==> src/rtl/square_display.sv <==
// Steps n through 0..9, squares it with a 4-step shift-add multiplier, converts
// the product to BCD by double-dabble and shows n and n^2 on two 2-digit displays.
module square_display #(
  parameter int unsigned TICK_DIV = 4
) (
  input  logic       clk,
  input  logic       rstn,
  output logic       LED_RED,
  output logic       LED_GREEN,
  output logic [6:0] SS1_1,
  output logic [6:0] SS1_0,
  output logic [6:0] SS2_1,
  output logic [6:0] SS2_0
);

  typedef enum logic [1:0] {IDLE, MUL, CONV, SHOW} state_t;

  localparam logic [23:0] DWELL_LAST = 24'(TICK_DIV - 1);

  state_t      state, state_next;
  logic [3:0]  n;
  logic [6:0]  acc, acc_next;
  logic [7:0]  bcd, bcd_adj, bcd_next;
  logic [6:0]  shift_copy;
  logic [2:0]  iter;
  logic [23:0] dwell;
  logic [3:0]  n_tens, n_ones, sq_tens, sq_ones;
  logic        last_mul, last_conv, last_dwell;

  assign last_mul   = (iter == 3'd3);
  assign last_conv  = (iter == 3'd6);
  assign last_dwell = (dwell == DWELL_LAST);

  function automatic logic [6:0] seg7(input logic [3:0] d);
    case (d)
      4'd0:    seg7 = 7'h3F;
      4'd1:    seg7 = 7'h06;
      4'd2:    seg7 = 7'h5B;
      4'd3:    seg7 = 7'h4F;
      4'd4:    seg7 = 7'h66;
      4'd5:    seg7 = 7'h6D;
      4'd6:    seg7 = 7'h7D;
      4'd7:    seg7 = 7'h07;
      4'd8:    seg7 = 7'h7F;
      4'd9:    seg7 = 7'h6F;
      default: seg7 = 7'h00;
    endcase
  endfunction

  // Shift-add partial product and one double-dabble step (adjust, then shift).
  always_comb begin
    // NOTE: every output of a combinational block gets a default first so no latch is inferred.
    acc_next = acc;
    if (n[iter[1:0]])
      acc_next = acc + (7'(n) << iter[1:0]);
    bcd_adj[3:0] = (bcd[3:0] >= 4'd5) ? bcd[3:0] + 4'd3 : bcd[3:0];
    bcd_adj[7:4] = (bcd[7:4] >= 4'd5) ? bcd[7:4] + 4'd3 : bcd[7:4];
    bcd_next     = 8'({bcd_adj, shift_copy[6]});
  end

  always_comb begin
    state_next = state;
    case (state)
      IDLE:    state_next = MUL;
      MUL:     if (last_mul)   state_next = CONV;
      CONV:    if (last_conv)  state_next = SHOW;
      SHOW:    if (last_dwell) state_next = MUL;
      default: state_next = IDLE;
    endcase
  end

  always_ff @(posedge clk) begin
    // NOTE: sequential state uses non-blocking assignments so all registers update together.
    if (rstn) state <= IDLE;
    else      state <= state_next;
  end

  always_ff @(posedge clk) begin
    if (rstn) begin
      n          <= '0;
      acc        <= '0;
      bcd        <= '0;
      shift_copy <= '0;
      iter       <= '0;
      dwell      <= '0;
      n_tens     <= '0;
      n_ones     <= '0;
      sq_tens    <= '0;
      sq_ones    <= '0;
    end else begin
      case (state)
        IDLE: begin
          acc  <= '0;
          iter <= '0;
        end
        MUL: begin
          acc <= acc_next;
          if (last_mul) begin
            iter       <= '0;
            shift_copy <= acc_next;
            bcd        <= '0;
          end else begin
            iter <= iter + 3'd1;
          end
        end
        CONV: begin
          bcd        <= bcd_next;
          shift_copy <= shift_copy << 1;
          if (last_conv) begin
            // The final shift result is loaded straight into the digit registers.
            iter    <= '0;
            dwell   <= '0;
            n_tens  <= 4'd0;
            n_ones  <= n;
            sq_tens <= bcd_next[7:4];
            sq_ones <= bcd_next[3:0];
          end else begin
            iter <= iter + 3'd1;
          end
        end
        SHOW: begin
          if (last_dwell) begin
            n    <= (n == 4'd9) ? 4'd0 : n + 4'd1;
            acc  <= '0;
            iter <= '0;
          end else begin
            dwell <= dwell + 24'd1;
          end
        end
        default: ;
      endcase
    end
  end

  assign LED_RED   = (state == MUL) || (state == CONV);
  assign LED_GREEN = (state == SHOW);

  assign SS1_1 = seg7(n_tens);
  assign SS1_0 = seg7(n_ones);
  assign SS2_1 = seg7(sq_tens);
  assign SS2_0 = seg7(sq_ones);

endmodule

==> config.mk <==
export PLATFORM = asap7
export DESIGN_NAME = square_display
export DESIGN_NICKNAME = d
export VERILOG_FILES = /design/src/rtl/square_display.sv
export SDC_FILE = /design/constraint.sdc
export NUM_CORES = 1
export LEC_CHECK = 0
export ABC_CLOCK_PERIOD_IN_PS = 390
export BUFFER_PORTS_ARGS = -buffer_cell BUFx2_ASAP7_75t_R
export CELL_PAD_IN_SITES_DETAIL_PLACEMENT = 0
export CELL_PAD_IN_SITES_GLOBAL_PLACEMENT = 1
export CORE_ASPECT_RATIO = 0.8
export CORE_MARGIN = 1
export CORE_UTILIZATION = 44
export CORNER = TC
export DETAILED_ROUTE_END_ITERATION = 8
export PLACE_DENSITY = 0.89
export SLEW_MARGIN = 20
export SYNTH_ARGS = -nofsm -noshare
export SYNTH_HDL_FRONTEND = slang
export SYNTH_SLANG_ARGS = --single-unit
==> constraint.sdc <==
# times in ps, capacitances in fF
create_clock -name clk -period 390 [get_ports clk]
set_input_delay 19.5 -clock clk [delete_from_list [all_inputs] [get_ports clk]]
set_output_delay 19.5 -clock clk [all_outputs]
set_load 1 [all_outputs]
* Word level (Yosys, flattened, before mapping)
Memories as Yosys holds them, arrays and structs flattened. A register that Yosys moved wholly into a read port is not among the register bits.
Cells that the tools add are included.
** Cells by class
- Shift-type cells :: 1
- Add/sub/neg operators :: 6
- Reductions and logical operators :: 11
- Multiplexer cells :: 29
- Equality and inequality tests :: 11
- Magnitude comparators :: 3
** Operators by type and width (number)
- 2-to-1 mux 24 bit :: 2
- case mux 24 bit (2 select lines) :: 1
- 2-to-1 mux 4 bit :: 8
- adder 24 x 1 -> 24 bit (second input constant) :: 1
- == test 24 x 2 -> 1 bit (second input constant) :: 1
- 2-to-1 mux 7 bit :: 3
- case mux 7 bit (3 select lines) :: 1
- case mux 8 bit (2 select lines) :: 1
- case mux 7 bit (2 select lines) :: 1
- 2-to-1 mux 3 bit :: 4
- case mux 3 bit (4 select lines) :: 1
- >= comparator 4 x 3 -> 1 bit (second input constant) :: 2
- 2-to-1 mux 8 bit :: 1
- case mux 2 bit (4 select lines) :: 1
- AND reduction 2 bit :: 4
- adder 7 bit :: 1
- left shift 4 x 2 -> 7 bit :: 1
- 2-to-1 mux 2 bit :: 3
- != test 2 bit (second input constant) :: 3
- AND reduction 3 bit :: 2
- adder 4 x 1 -> 4 bit (second input constant) :: 1
- adder 4 x 2 -> 4 bit (second input constant) :: 1
- == test 2 bit (second input constant) :: 2
- == test 4 bit (second input constant) :: 1
- 13 further kinds :: 14
** Word-level totals
- Input port bits :: 2
- Bits in read-only memories :: 448
- Bits in registers :: 67
- Memories kept :: 4
** Memories
- (name not given) :: depth 16, bits a word 7, rd ports 1, clocked after Yosys merged registers in 1, wr ports 0, line 35 : case (d)
- (name not given) :: depth 16, bits a word 7, rd ports 1, clocked after Yosys merged registers in 1, wr ports 0, line 35
- (name not given) :: depth 16, bits a word 7, rd ports 1, clocked after Yosys merged registers in 1, wr ports 0, line 35
- (name not given) :: depth 16, bits a word 7, rd ports 1, clocked after Yosys merged registers in 0, wr ports 0, line 35

* Longest topological paths before layout
Gate-level depths: netlist (run 1).
- Depth after elaboration :: 5
- Gate-level depth with buffers :: 14

* Worst setup path after synthesis (run 1)
Ideal clock, no wire load.
- Path kind :: register to register
- From :: register iter[0]
- To :: register acc[6]
- Buffers on the path :: 2
- Library setup time :: 20.4 ps
- Stages on the path, launching flop included :: 15
- Required time :: 369.6 ps
- Setup slack :: -51.1 ps
- Arrival :: 420.7 ps
- Period minus slack after synthesis :: 441.1 ps
- Cells stage by stage :: DFFHQNx1 > BUFx3 > INVx1 > BUFx2 > OR3x1 > NOR2x1 > FAx1 > INVx1 > AO32x1 > OAI22x1 > AO21x1 > AO221x1 > OA211x2 > XNOR2x2 > AO32x1
** Between the ends
- Longest elaborated chain between the ends :: 4
- Elaborated cells between the ends (all ways) :: 6
- Those cells by class :: add/sub (1); shift (1); mux (4)
** RTL lines
- start, declared :: line 25 : logic [2:0] iter;
- start signal, assigned :: line 103 : iter <= iter + 3'd1;
- start signal, assigned :: line 118 : iter <= iter + 3'd1;
- left shift 4 x 2 -> 7 bit or binary-select mux 1 bit (select 2 bit) (tied branches) :: line 55, 54
- adder 7 bit or 2-to-1 mux 1 bit (tied branches) :: line 55, 54
- 2-to-1 mux 7 bit (*) :: line 54 : if (n[iter[1:0]])
- case mux 7 bit (3 select lines) (*) :: line 91 : case (state)
- end signal, assigned :: line 97 : acc <= acc_next;
- end, declared :: line 22 : logic [6:0] acc, acc_next;
Mark *: on every way between the ends. The rest lies on a longest branch, timed or not. The select of a mux whose other input is x is not followed.
A chain may end at the register's enable or synchronous reset.

* Worst setup path after layout (run 1)
- From :: register iter[0]
- To :: register shift_copy[6]
** Between the ends
- Longest elaborated chain between the ends :: 5
- Elaborated cells between the ends (all ways) :: 10
- Those cells by class :: add/sub (1); eq/ne (2); shift (1); mux (5); reduce/logical (1)
** RTL lines
- left shift 4 x 2 -> 7 bit or binary-select mux 1 bit (select 2 bit) (tied branches) :: line 55, 54
- adder 7 bit or 2-to-1 mux 1 bit (tied branches) :: line 55, 54
- 2-to-1 mux 7 bit :: line 54
- 2-to-1 mux 7 bit :: line 98 : if (last_mul) begin
- case mux 7 bit (2 select lines) :: line 91
- end signal, assigned :: line 100 : shift_copy <= acc_next;
- end signal, assigned :: line 108 : shift_copy <= shift_copy << 1;
- end, declared :: line 24 : logic [6:0] shift_copy;
Several ways; a longest one is shown, not always the timed one. The select of a mux whose other input is x is not followed.

==> flow_summary.json, run 1 <==
{
  "outcome": "complete, but fails checks",
  "failing_checks": "negative setup slack",
  "yosysTopAreaCell": "DFFHQNx1_ASAP7_75t_R",
  "final_net_count": 612,
  "dp_cells": 677,
  "route.detailed.vias_per_inst": 7.00,
  "worstSkewPairLatency_ps": 66,
  "std_cell_rows": 41,
  "wl_per_cell_um": 1.77,
  "postSynthCellCount": 559,
  "cts.root.buffer_cell": "BUFx4_ASAP7_75t_R",
  "die_w_um": 16.1,
  "overflow": 0,
  "power.ir.vdd_worst_mv": 2.16,
  "setup_viol": 2,
  "drt_first_iter_violations": 155,
  "placed_cell_area_um2": 75.2,
  "dr.pass1.iters": 4,
  "ant_nets": 0,
  "post_route_cells_drive_above_1_share_pct": 36.0,
  "smallest_setup_slack_after_layout_ps": -0.906,
  "number_of_sinks_handled_by_clock_tree_synthesis": 88,
  "setup_repair_after_global_routing_missed_its_margin": "true",
  "critical_path_class": "flop to flop",
  "cp_required_ps": 444,
  "final_design_area_excluding_fillers_um2": 78.0,
  "fillerInstances": 754,
  "ios": 32,
  "cell_with_the_most_instances_after_synthesis": "DFFHQNx1_ASAP7_75t_R",
  "fp.coreArea_um2": 155,
  "ys_seq_area_share_pct": 36.8,
  "synth.top_cells.by_count": "DFFHQNx1_ASAP7_75t_R, INVx1_ASAP7_75t_R, AND2x2_ASAP7_75t_R, AO21x1_ASAP7_75t_R, NAND2x1_ASAP7_75t_R",
  "cts-buffers-inserted": 9,
  "maximum_level_of_the_cts_h_tree": 3,
  "synth.distinct_cells": 40,
  "route.detailed.drc": 0,
  "setup.worst_path.start_class": "flop",
  "hold_viol": 0,
  "synth.avg_cell_area_um2": 0.125,
  "drv.max_cap_violation_count": 0,
  "wire_length_of_the_first_global_routing_pass_mm": 2.06,
  "antennaDiodeCount": 0,
  "portBuffers": 24,
  "clock_skew_ps": 4.67,
  "dr_total_vias": 4871,
  "synth.yosys.warnings": 1,
  "p_per_area_nw_per_um2": 6250,
  "groute.usage.overall_pct": 7.16,
  "post_synthesis_instance_area_um2": 69.8,
  "hold_path_class": "primary input to flop",
  "finalWeightedCongestion": 0.569,
  "die_height_um": 13.3,
  "layout_min_cycle_time_ps": 391,
  "grt_max_degree": 31,
  "maxClockFrequency_mhz": 2560,
  "layout_worst_path_cycle_share_pct": 100,
  "grt_pass1_vias": 4564,
  "report.final.slew_viol_count": 0,
  "clk_pin_slew_ps": 27,
  "worst_pin_slew_ps": 149,
  "ctsLongestPathBuffers": 2,
  "start_util_pct": 44.9,
  "static-leakage-power_nw": 81.8,
  "end_kind": "flop",
  "crit_path_max_fanout": 4,
  "dp_hpwl_um": 919,
  "area_growth_pct": 11.8,
  "design.die.area_um2": 213,
  "synth_register_bits": 88,
  "maxSlewHeadroom_pct": 53.6,
  "tritoncts": "built",
  "synthDominantCellAreaShare_pct": 36.8,
  "async_flop_share_pct": 0,
  "synth_top_cells_by_area": "DFFHQNx1_ASAP7_75t_R, AND2x2_ASAP7_75t_R, AO21x1_ASAP7_75t_R",
  "synth_flop_cell": "DFFHQNx1_ASAP7_75t_R",
  "instances_no_fill": 696,
  "totalWireLength_mm": 1.24,
  "cp.arrival_ps": 445
}
-- area by class of cell --
cell class | instances | area, µm² | share of cell area [%]
clock buffer | 14 | 2.06 | 2.64
clock inverter | 2 | 0.175 | 0.224
timing repair buffer | 68 | 5.66 | 7.26
tap | 82 | 2.39 | 3.07
inverter | 65 | 2.89 | 3.70
sequential | 88 | 25.7 | 32.9
tie | 7 | 0.306 | 0.393
multi-input combinational | 370 | 38.8 | 49.8
-- flip-flops by register name, summed over array words and instances (netlist names), 7 cells and up --
name	cells
bcd	8
dwell	24
shift_copy	7
SS2_0	7
SS1_0	7
acc	7
SS2_1	7
-- worst max-delay path: stages, from the launching register on --
cell                  delay, ps
DFFHQNx1_ASAP7_75t_R         69
BUFx3_ASAP7_75t_R            28
OA211x2_ASAP7_75t_R          34
FAx1_ASAP7_75t_R             29
INVx1_ASAP7_75t_R            17
AO32x1_ASAP7_75t_R           36
OAI22x1_ASAP7_75t_R          19
AO21x1_ASAP7_75t_R           26
AO221x1_ASAP7_75t_R          25
OA211x2_ASAP7_75t_R          32
AND4x1_ASAP7_75t_R           34
OA31x2_ASAP7_75t_R           28
-- worst paths after layout --
kind            startpoint            end  slack [ps]  depth (start not counted)
max                iter[0]  shift_copy[6]        -0.9                         11
min                   rstn         acc[4]          14                          2
max reg2reg        iter[0]  shift_copy[6]        -0.9                         11
min reg2reg  shift_copy[2]  shift_copy[2]          58                          1
-- stage by stage --
step                total power [mW]  setup WS [ps]  hold slack (ps)  setup TNS [ps]  utilization, %
floorplan                      0.300          -36.1             45.8            -121               -
global placement               0.302           3.78             57.8               0            48.4
detailed placement             0.302         -0.385             57.6          -0.385            48.4
CTS                            0.490          0.387             10.9               0            49.8
global route                   0.499          -17.1             12.1           -48.4            50.2
finish                         0.487         -0.906             14.3           -1.50            50.2
-- power by group --
| group | total (mW) | internal (mW) | switching (mW) |
|---|---|---|---|
| clock network | 0.197 | 0.105 | 0.0918 |
| logic | 0.0239 | 0.00873 | 0.0152 |
| registers | 0.267 | 0.266 | 0.000919 |
-- per-layer routing --
layer	GRT usage [%]	wire (µm)
M2	16.8	522
M3	14.3	588
M4	2.50	108
M5	1.28	15
M6	0	0
M7	0	0
-- what timing repair did --
item	in CTS	in global routing
setup buffers	0	3
pin swaps	1	3
hold buffers	0	0
resized for setup	0	2
setup endpoints to repair	1	6
-- kinds of logic (layout without fill, tap and decap cells) --
| kind of cell | Yosys count | in the layout | synth area share [%] |
|---|---|---|---|
| AOI/OAI and AO/OA | 141 | 141 | 23.9 |
| xor gates and xnor gates | 14 | 14 | 3.22 |
| adders and majority gates | 3 | 3 | 0.669 |
| buffers and inverters | 99 | 149 | 7.73 |
| DFF | 88 | 88 | 36.8 |
| other | 2 | 7 | 0.125 |
| and+or+nand+nor | 212 | 212 | 27.6 |
-- layout by cell type (no fill, tap or decap), drive strengths merged --
master  Yosys  routed
DFFHQN     88      88
BUF        34      82
INV        65      67
AND2       45      45
NAND2      38      38
AO21       38      38
OR3        36      36
AND3       33      33
OA21       22      22
OR2        20      20
OA211      19      19
NOR2       19      19
OAI21      12      12
XNOR2       9       9
OAI22       9       9
AOI21       9       9
AOI211      7       7
AO32        7       7
OR5         6       6
TIEHI       1       6
XOR2        5       5
AND4        5       5
OA22        4       4
AND5        4       4
AO22        3       3
AO211       3       3
AO221       3       3
MAJ         2       2
NOR3        2       2
NAND3       2       2
AOI22       2       2
OR4         2       2
AO31        1       1
AOI221      1       1
OA31        1       1
FA          1       1
TIELO       1       1
Note: power is estimated with default switching activity, not from simulation.
==> inputs of run 2 (changes only) <==
--- a/config.mk
+++ b/config.mk
@@ -7,12 +7,13 @@
 export LEC_CHECK = 0
 export ABC_CLOCK_PERIOD_IN_PS = 390
 export BUFFER_PORTS_ARGS = -buffer_cell BUFx2_ASAP7_75t_R
-export CELL_PAD_IN_SITES_DETAIL_PLACEMENT = 0
+export CELL_PAD_IN_SITES_DETAIL_PLACEMENT = 1
 export CELL_PAD_IN_SITES_GLOBAL_PLACEMENT = 1
 export CORE_ASPECT_RATIO = 0.8
 export CORE_MARGIN = 1
 export CORE_UTILIZATION = 44
 export CORNER = TC
+export CTS_CLUSTER_DIAMETER = 20
 export DETAILED_ROUTE_END_ITERATION = 8
 export PLACE_DENSITY = 0.89
 export SLEW_MARGIN = 20
==> run 2 against run 1 <==
  * The flow still finishes with violations (negative setup slack)
  * Clock power down 15%
  * Critical path depth did not move
  * Die area unchanged
  * Non-clock buffer count increased by 3
  * Fmax decreased by 1.2%
  * Worst hold slack worse by 2.6 ps
  * Combinational power is essentially flat
  * Critical path type unchanged
  * Largest power group unchanged
  * Highest routed layer unchanged
==> flow_summary.json, run 2 (same netlist as run 1, synthesis figures left out) <==
{
  "worst_pin_slew_ps": 149,
  "m3RoutedLength_um": 684,
  "cp_required_ps": 444,
  "die_w_um": 16.1,
  "setup.worst_path.start_class": "flop",
  "final-seq-area_um2": 25.7,
  "portBuffers": 24,
  "netSwitchingFraction_pct": 23.8,
  "dr_wl_m4_um": 110,
  "end_kind": "flop",
  "wire_length_of_the_first_global_routing_pass_mm": 2.25,
  "fillerInstances": 1053,
  "hold_path_class": "primary input to flop",
  "dp_cells": 677,
  "area_growth_pct": 11.2,
  "maxSlewHeadroom_pct": 53.5,
  "route.detailed.drc": 0,
  "smallest_setup_slack_after_layout_ps": -5.63,
  "totalWireLength_mm": 1.35,
  "worstSkewPairLatency_ps": 66,
  "ctsLongestPathBuffers": 2,
  "critical_path_class": "flop to flop",
  "layout_worst_path_cycle_share_pct": 101,
  "layout_common_cells": "DFFHQNx1_ASAP7_75t_R, INVx1_ASAP7_75t_R, BUFx3_ASAP7_75t_R, AND2x2_ASAP7_75t_R",
  "number_of_sinks_handled_by_clock_tree_synthesis": 88,
  "setup_viol": 4,
  "start_util_pct": 44.9,
  "hold_viol": 0,
  "die_height_um": 13.3,
  "report.final.slew_viol_count": 0,
  "wl_per_cell_um": 1.94,
  "failing_checks": "negative setup slack",
  "design.die.area_um2": 213,
  "overflow": 0,
  "drv.max_cap_violation_count": 0,
  "final_net_count": 615,
  "tritoncts": "built",
  "layout_top_registers": "dwell: 24 flops, bcd: 8 flops",
  "seqPwrFrac_pct": 58.3,
  "postLayoutCoreUtil_pct": 49.9,
  "post_route_cells_drive_above_1_share_pct": 36.0,
  "groute.usage.overall_pct": 7.87,
  "clk_pin_slew_ps": 27,
  "clock_skew_ps": 4.71,
  "grt_pass1_vias": 4825,
  "fp.coreArea_um2": 155,
  "cts.root.buffer_cell": "BUFx4_ASAP7_75t_R",
  "largest_reg_flops": 24,
  "ios": 32,
  "grt_max_degree": 31,
  "power.ir.vdd_worst_mv": 2.82,
  "power.net_switching_mw": 0.109,
  "std_cell_rows": 41,
  "combinationalPowerShare_pct": 5.3,
  "largest-register": "dwell",
  "dr.pass1.iters": 3,
  "finalWeightedCongestion": 0.569,
  "maximum_level_of_the_cts_h_tree": 3,
  "route.detailed.vias_per_inst": 7.20,
  "outcome": "complete, but fails checks",
  "cp.arrival_ps": 450,
  "instances_no_fill": 698,
  "dp_hpwl_mm": 1.02,
  "static-leakage-power_nw": 81.6,
  "cellInternalPower_mw": 0.349,
  "p_per_area_nw_per_um2": 5900,
  "layout_min_cycle_time_ps": 396,
  "ant_nets": 0,
  "dr_total_vias": 5025,
  "drt_first_iter_violations": 130,
  "most_frequent_standard_cell_in_the_layout_excluding_fill_and_tap_cells": "DFFHQNx1_ASAP7_75t_R",
  "cts-buffers-inserted": 9,
  "multiInputGateArea_um2": 38.7,
  "m2Wirelength_um": 545,
  "crit_path_max_fanout": 4,
  "setup_repair_after_global_routing_missed_its_margin": "true",
  "clock_share_of_power_pct": 36.5,
  "maxClockFrequency_mhz": 2530,
  "antennaDiodeCount": 0
}
-- run 2: worst max-delay path, stage by stage (launching register included) --
cell	delay, ps
DFFHQNx1_ASAP7_75t_R	70
BUFx3_ASAP7_75t_R	29
OA211x2_ASAP7_75t_R	35
FAx1_ASAP7_75t_R	30
INVx1_ASAP7_75t_R	18
AO32x1_ASAP7_75t_R	36
OAI22x1_ASAP7_75t_R	20
AO21x1_ASAP7_75t_R	26
AO221x1_ASAP7_75t_R	25
OA211x2_ASAP7_75t_R	33
AND4x1_ASAP7_75t_R	34
OA31x2_ASAP7_75t_R	28
-- run 2: final cells by class --
type	count	share of cell area (%)
clock buffer	11	1.84
sequential	88	33.1
inverter	65	3.72
tie	7	0.395
timing repair buffer	71	7.63
clock inverter	4	0.413
tap	82	3.08
multi-input combinational	370	49.8
-- run 2: final timing paths --
check	slack [ps]	from	endpoint	depth (start not counted)
max	-6	iter[0]	shift_copy[6]	11
min	12	rstn	dwell[0]	2
max reg2reg	-6	iter[0]	shift_copy[6]	11
min reg2reg	58	shift_copy[3]	shift_copy[3]	1
-- run 2: power groups by stage --
stage,logic [mW],registers [mW],clock network (mW)
global placement,0.0233,0.278,0
global route,0.0253,0.267,0.177
floorplan,0.0221,0.278,0
finish,0.0241,0.267,0.167
CTS,0.0239,0.267,0.169
detailed placement,0.0238,0.278,0
-- run 2: routing by layer --
| layer | part of all wire [%] | global-route usage, % | up-vias |
|---|---|---|---|
| M7 | 0 | 0 | - |
| M6 | 0 | 0 | 0 |
| M5 | 1.0 | 1.34 | 0 |
| M4 | 8.1 | 2.34 | 19 |
| M3 | 51 | 16.4 | 206 |
| M2 | 40 | 18.0 | 2794 |
| M1 | - | - | 2006 |
-- run 2: repair_timing --
item	CTS	global route
hold buffers	0	0
endpoints found under the hold margin	0	0
pin swaps	2	6
resized for setup	0	1
setup endpoints to repair	3	6
setup buffers	2	4
-- run 2: metrics by stage --
step	worst slack (ps)	total power, mW	hold WS, ps	setup TNS [ps]	cell area [µm²]
final	-5.63	0.458	11.7	-13.8	77.6
after global routing	-19.3	0.470	11.2	-77.1	77.6
after detailed placement	-6.78	0.302	58.1	-8.52	75.2
after CTS	-2.26	0.460	11.2	-4.23	77.2
after global placement	3.78	0.302	57.8	0	75.2
after floorplan	-36.1	0.300	45.8	-121	70.1
==> inputs of run 3 (changes only) <==
--- a/config.mk
+++ b/config.mk
@@ -16,6 +16,7 @@
 export CTS_CLUSTER_DIAMETER = 20
 export DETAILED_ROUTE_END_ITERATION = 8
 export PLACE_DENSITY = 0.89
+export RECOVER_POWER = 100
 export SLEW_MARGIN = 20
 export SYNTH_ARGS = -nofsm -noshare
 export SYNTH_HDL_FRONTEND = slang
==> run 3 against run 2 <==
  * The flow still finishes with violations (negative setup slack)
  * Sequential power is essentially flat
  * Count of clock-buffer cells in the layout unchanged
  * Register-to-register slack lost 3 ps
  * Non-clock buffer count unchanged
  * Utilization shrank 0.17 points
  * Largest cell class unchanged
  * Highest routed layer unchanged
==> flow_summary.json, run 3 (same netlist as run 1, synthesis figures left out) <==
{
  "outcome": "complete, but fails checks",
  "failing_checks": "negative setup slack",
  "design.die.area_um2": 213,
  "cp_slowest_stage_delay_ps": 71,
  "cp_required_ps": 452,
  "clk_pin_slew_ps": 27,
  "cp_cell_sequence": "INVx2 > BUFx3 > OR5x1 > BUFx2 > AND2x2 > OR3x1 > INVx2 > NOR2x2 > OA21x2 > AO21x1 > AND2x2",
  "layout_min_cycle_time_ps": 398,
  "overflow": 0,
  "critical_path_class": "flop to flop",
  "layout_top_registers": "dwell: 24 flops, bcd: 8 flops",
  "ctsLongestPathBuffers": 2,
  "finalWeightedCongestion": 0.569,
  "groute.usage.overall_pct": 7.87,
  "fillerInstances": 1058,
  "layout_worst_path_cycle_share_pct": 102,
  "die_w_um": 16.1,
  "grt_max_degree": 31,
  "worst_pin_slew_ps": 149,
  "ant_nets": 0,
  "totalWireLength_mm": 1.36,
  "cts.root.buffer_cell": "BUFx4_ASAP7_75t_R",
  "post_route_cells_drive_above_1_share_pct": 36.0,
  "p_per_area_nw_per_um2": 5920,
  "grt_pass1_vias": 4825,
  "worstHoldStart": "rstn",
  "ios": 32,
  "most_frequent_standard_cell_in_the_layout_excluding_fill_and_tap_cells": "DFFHQNx1_ASAP7_75t_R",
  "crit_path_max_fanout": 16,
  "smallest_setup_slack_after_layout_ps": -8.25,
  "final_net_count": 615,
  "hold_viol": 0,
  "largest_reg_flops": 24,
  "worst-r2r-setup-slack_ps": -8,
  "final-seq-area_um2": 25.7,
  "power.ir.vdd_worst_mv": 2.82,
  "std_cell_rows": 41,
  "drv.max_cap_violation_count": 0,
  "static-leakage-power_nw": 80.4,
  "route.detailed.drc": 0,
  "hold_slack_ps": 12.5,
  "dr.pass1.iters": 3,
  "worst_path_max_delay_cell": "DFFHQNx1_ASAP7_75t_R",
  "cts.hold.buffers_added": 0,
  "dr_total_vias": 5003,
  "report.final.slew_viol_count": 0,
  "min_delay_path_depth": 2,
  "wl_per_cell_um": 1.94,
  "end_kind": "flop",
  "hold_path_class": "primary input to flop",
  "fp.coreArea_um2": 155,
  "setup_viol": 11,
  "rr_endpoint": "SS1_0[5]",
  "maximum_level_of_the_cts_h_tree": 3,
  "cts-buffers-inserted": 9,
  "start_util_pct": 44.9,
  "final_design_area_excluding_fillers_um2": 77.3,
  "number_of_sinks_handled_by_clock_tree_synthesis": 88,
  "whs_endpoint": "dwell[0]",
  "setup.worst_path.start_class": "flop",
  "multiInputGateArea_um2": 38.7,
  "ff2ff_path_depth": 11,
  "report.power.total_mw": 0.458,
  "drt_first_iter_violations": 139,
  "tritoncts": "built",
  "setup_repair_after_global_routing_missed_its_margin": "true",
  "setup_tns_final_ps": -42.3,
  "dp_hpwl_mm": 1.02,
  "cp.arrival_ps": 461,
  "largest-register": "dwell",
  "clock_skew_ps": 4.48,
  "maxSlewHeadroom_pct": 53.4,
  "wire_length_of_the_first_global_routing_pass_mm": 2.25,
  "placed_cell_area_um2": 75.2,
  "portBuffers": 24,
  "worstSkewPairLatency_ps": 66,
  "rr_startpoint": "iter[0]",
  "maxClockFrequency_mhz": 2510,
  "die_height_um": 13.3,
  "layout_common_cells": "DFFHQNx1_ASAP7_75t_R, INVx1_ASAP7_75t_R, AND2x2_ASAP7_75t_R, BUFx2_ASAP7_75t_R",
  "antennaDiodeCount": 0,
  "route.detailed.vias_per_inst": 7.17,
  "area_growth_pct": 10.8,
  "placement.setup.worst_slack_ps": -6.78
}
[run 3: cell types whose count changed in the layout (fill, tap and decap cells not counted)]
cell | previous run | this run
BUFx6f_ASAP7_75t_R | 1 | 0
BUFx3_ASAP7_75t_R | 46 | 33
BUFx2_ASAP7_75t_R | 25 | 39
[run 3: what timing repair did]
action	4_1_cts	5_1_grt
resized for setup	0	1
endpoints found under the hold margin	0	0
setup endpoints to repair	3	6
gates cloned	0	0
setup buffers	2	4
pin swaps	2	6
[run 3: power breakdown]
| group | total [mW] | switching, mW | internal [mW] |
|---|---|---|---|
| clock | 0.167 | 0.0926 | 0.0744 |
| combinational | 0.0241 | 0.0153 | 0.00870 |
| sequential | 0.267 | 0.000958 | 0.266 |
| total | 0.458 | 0.109 | 0.349 |
[run 3: worst max path at each step]
stage / from / to / slack [ps] / depth (start not counted)
3_3_place_gp: iter[0] / shift_copy[6] / 4 / 11
3_5_place_dp: iter[0] / shift_copy[6] / -7 / 11
4_1_cts: iter[0] / acc[6] / -2 / 12
2_1_floorplan: iter[0] / acc[6] / -36 / 14
5_1_grt: iter[0] / shift_copy[6] / -19 / 11
6_report: iter[0] / SS1_0[5] / -8 / 11
[run 3: through the flow]
step,instances,utilization (%)
global placement,677,48.4
CTS,694,49.7
global route,698,49.7
finish,698,49.7
floorplan,564,-
detailed placement,677,48.4
[run 3: final cells by class]
type                            count  area share, %
Tie cell                            7          0.396
Timing Repair Buffer               71           7.32
Sequential cell                    88           33.2
Tap cell                           82           3.09
Inverter                           65           3.73
Multi-Input combinational cell    370           50.0
Clock inverter                      4          0.415
Clock buffer                       11           1.85
[run 3: worst max-delay path, delay by kind of cell, from the launching register on]
| kind | cells | cell delay [ps] |
|---|---|---|
| AO/OA/AOI/OAI | 2 | 48 |
| flip-flops | 1 | 71 |
| AND/OR/NAND/NOR | 5 | 161 |
| buffers and inverters | 4 | 107 |
[run 3: metal layers]
metal  global-route usage (%)  up-vias  routed length [µm]
M7                          0        -                   0
M6                          0        0                   0
M5                       1.34        0                  14
M4                       2.34       16                 103
M3                       16.4      200                 688
M2                       18.0     2781                 550
M1                          -     2006                   -
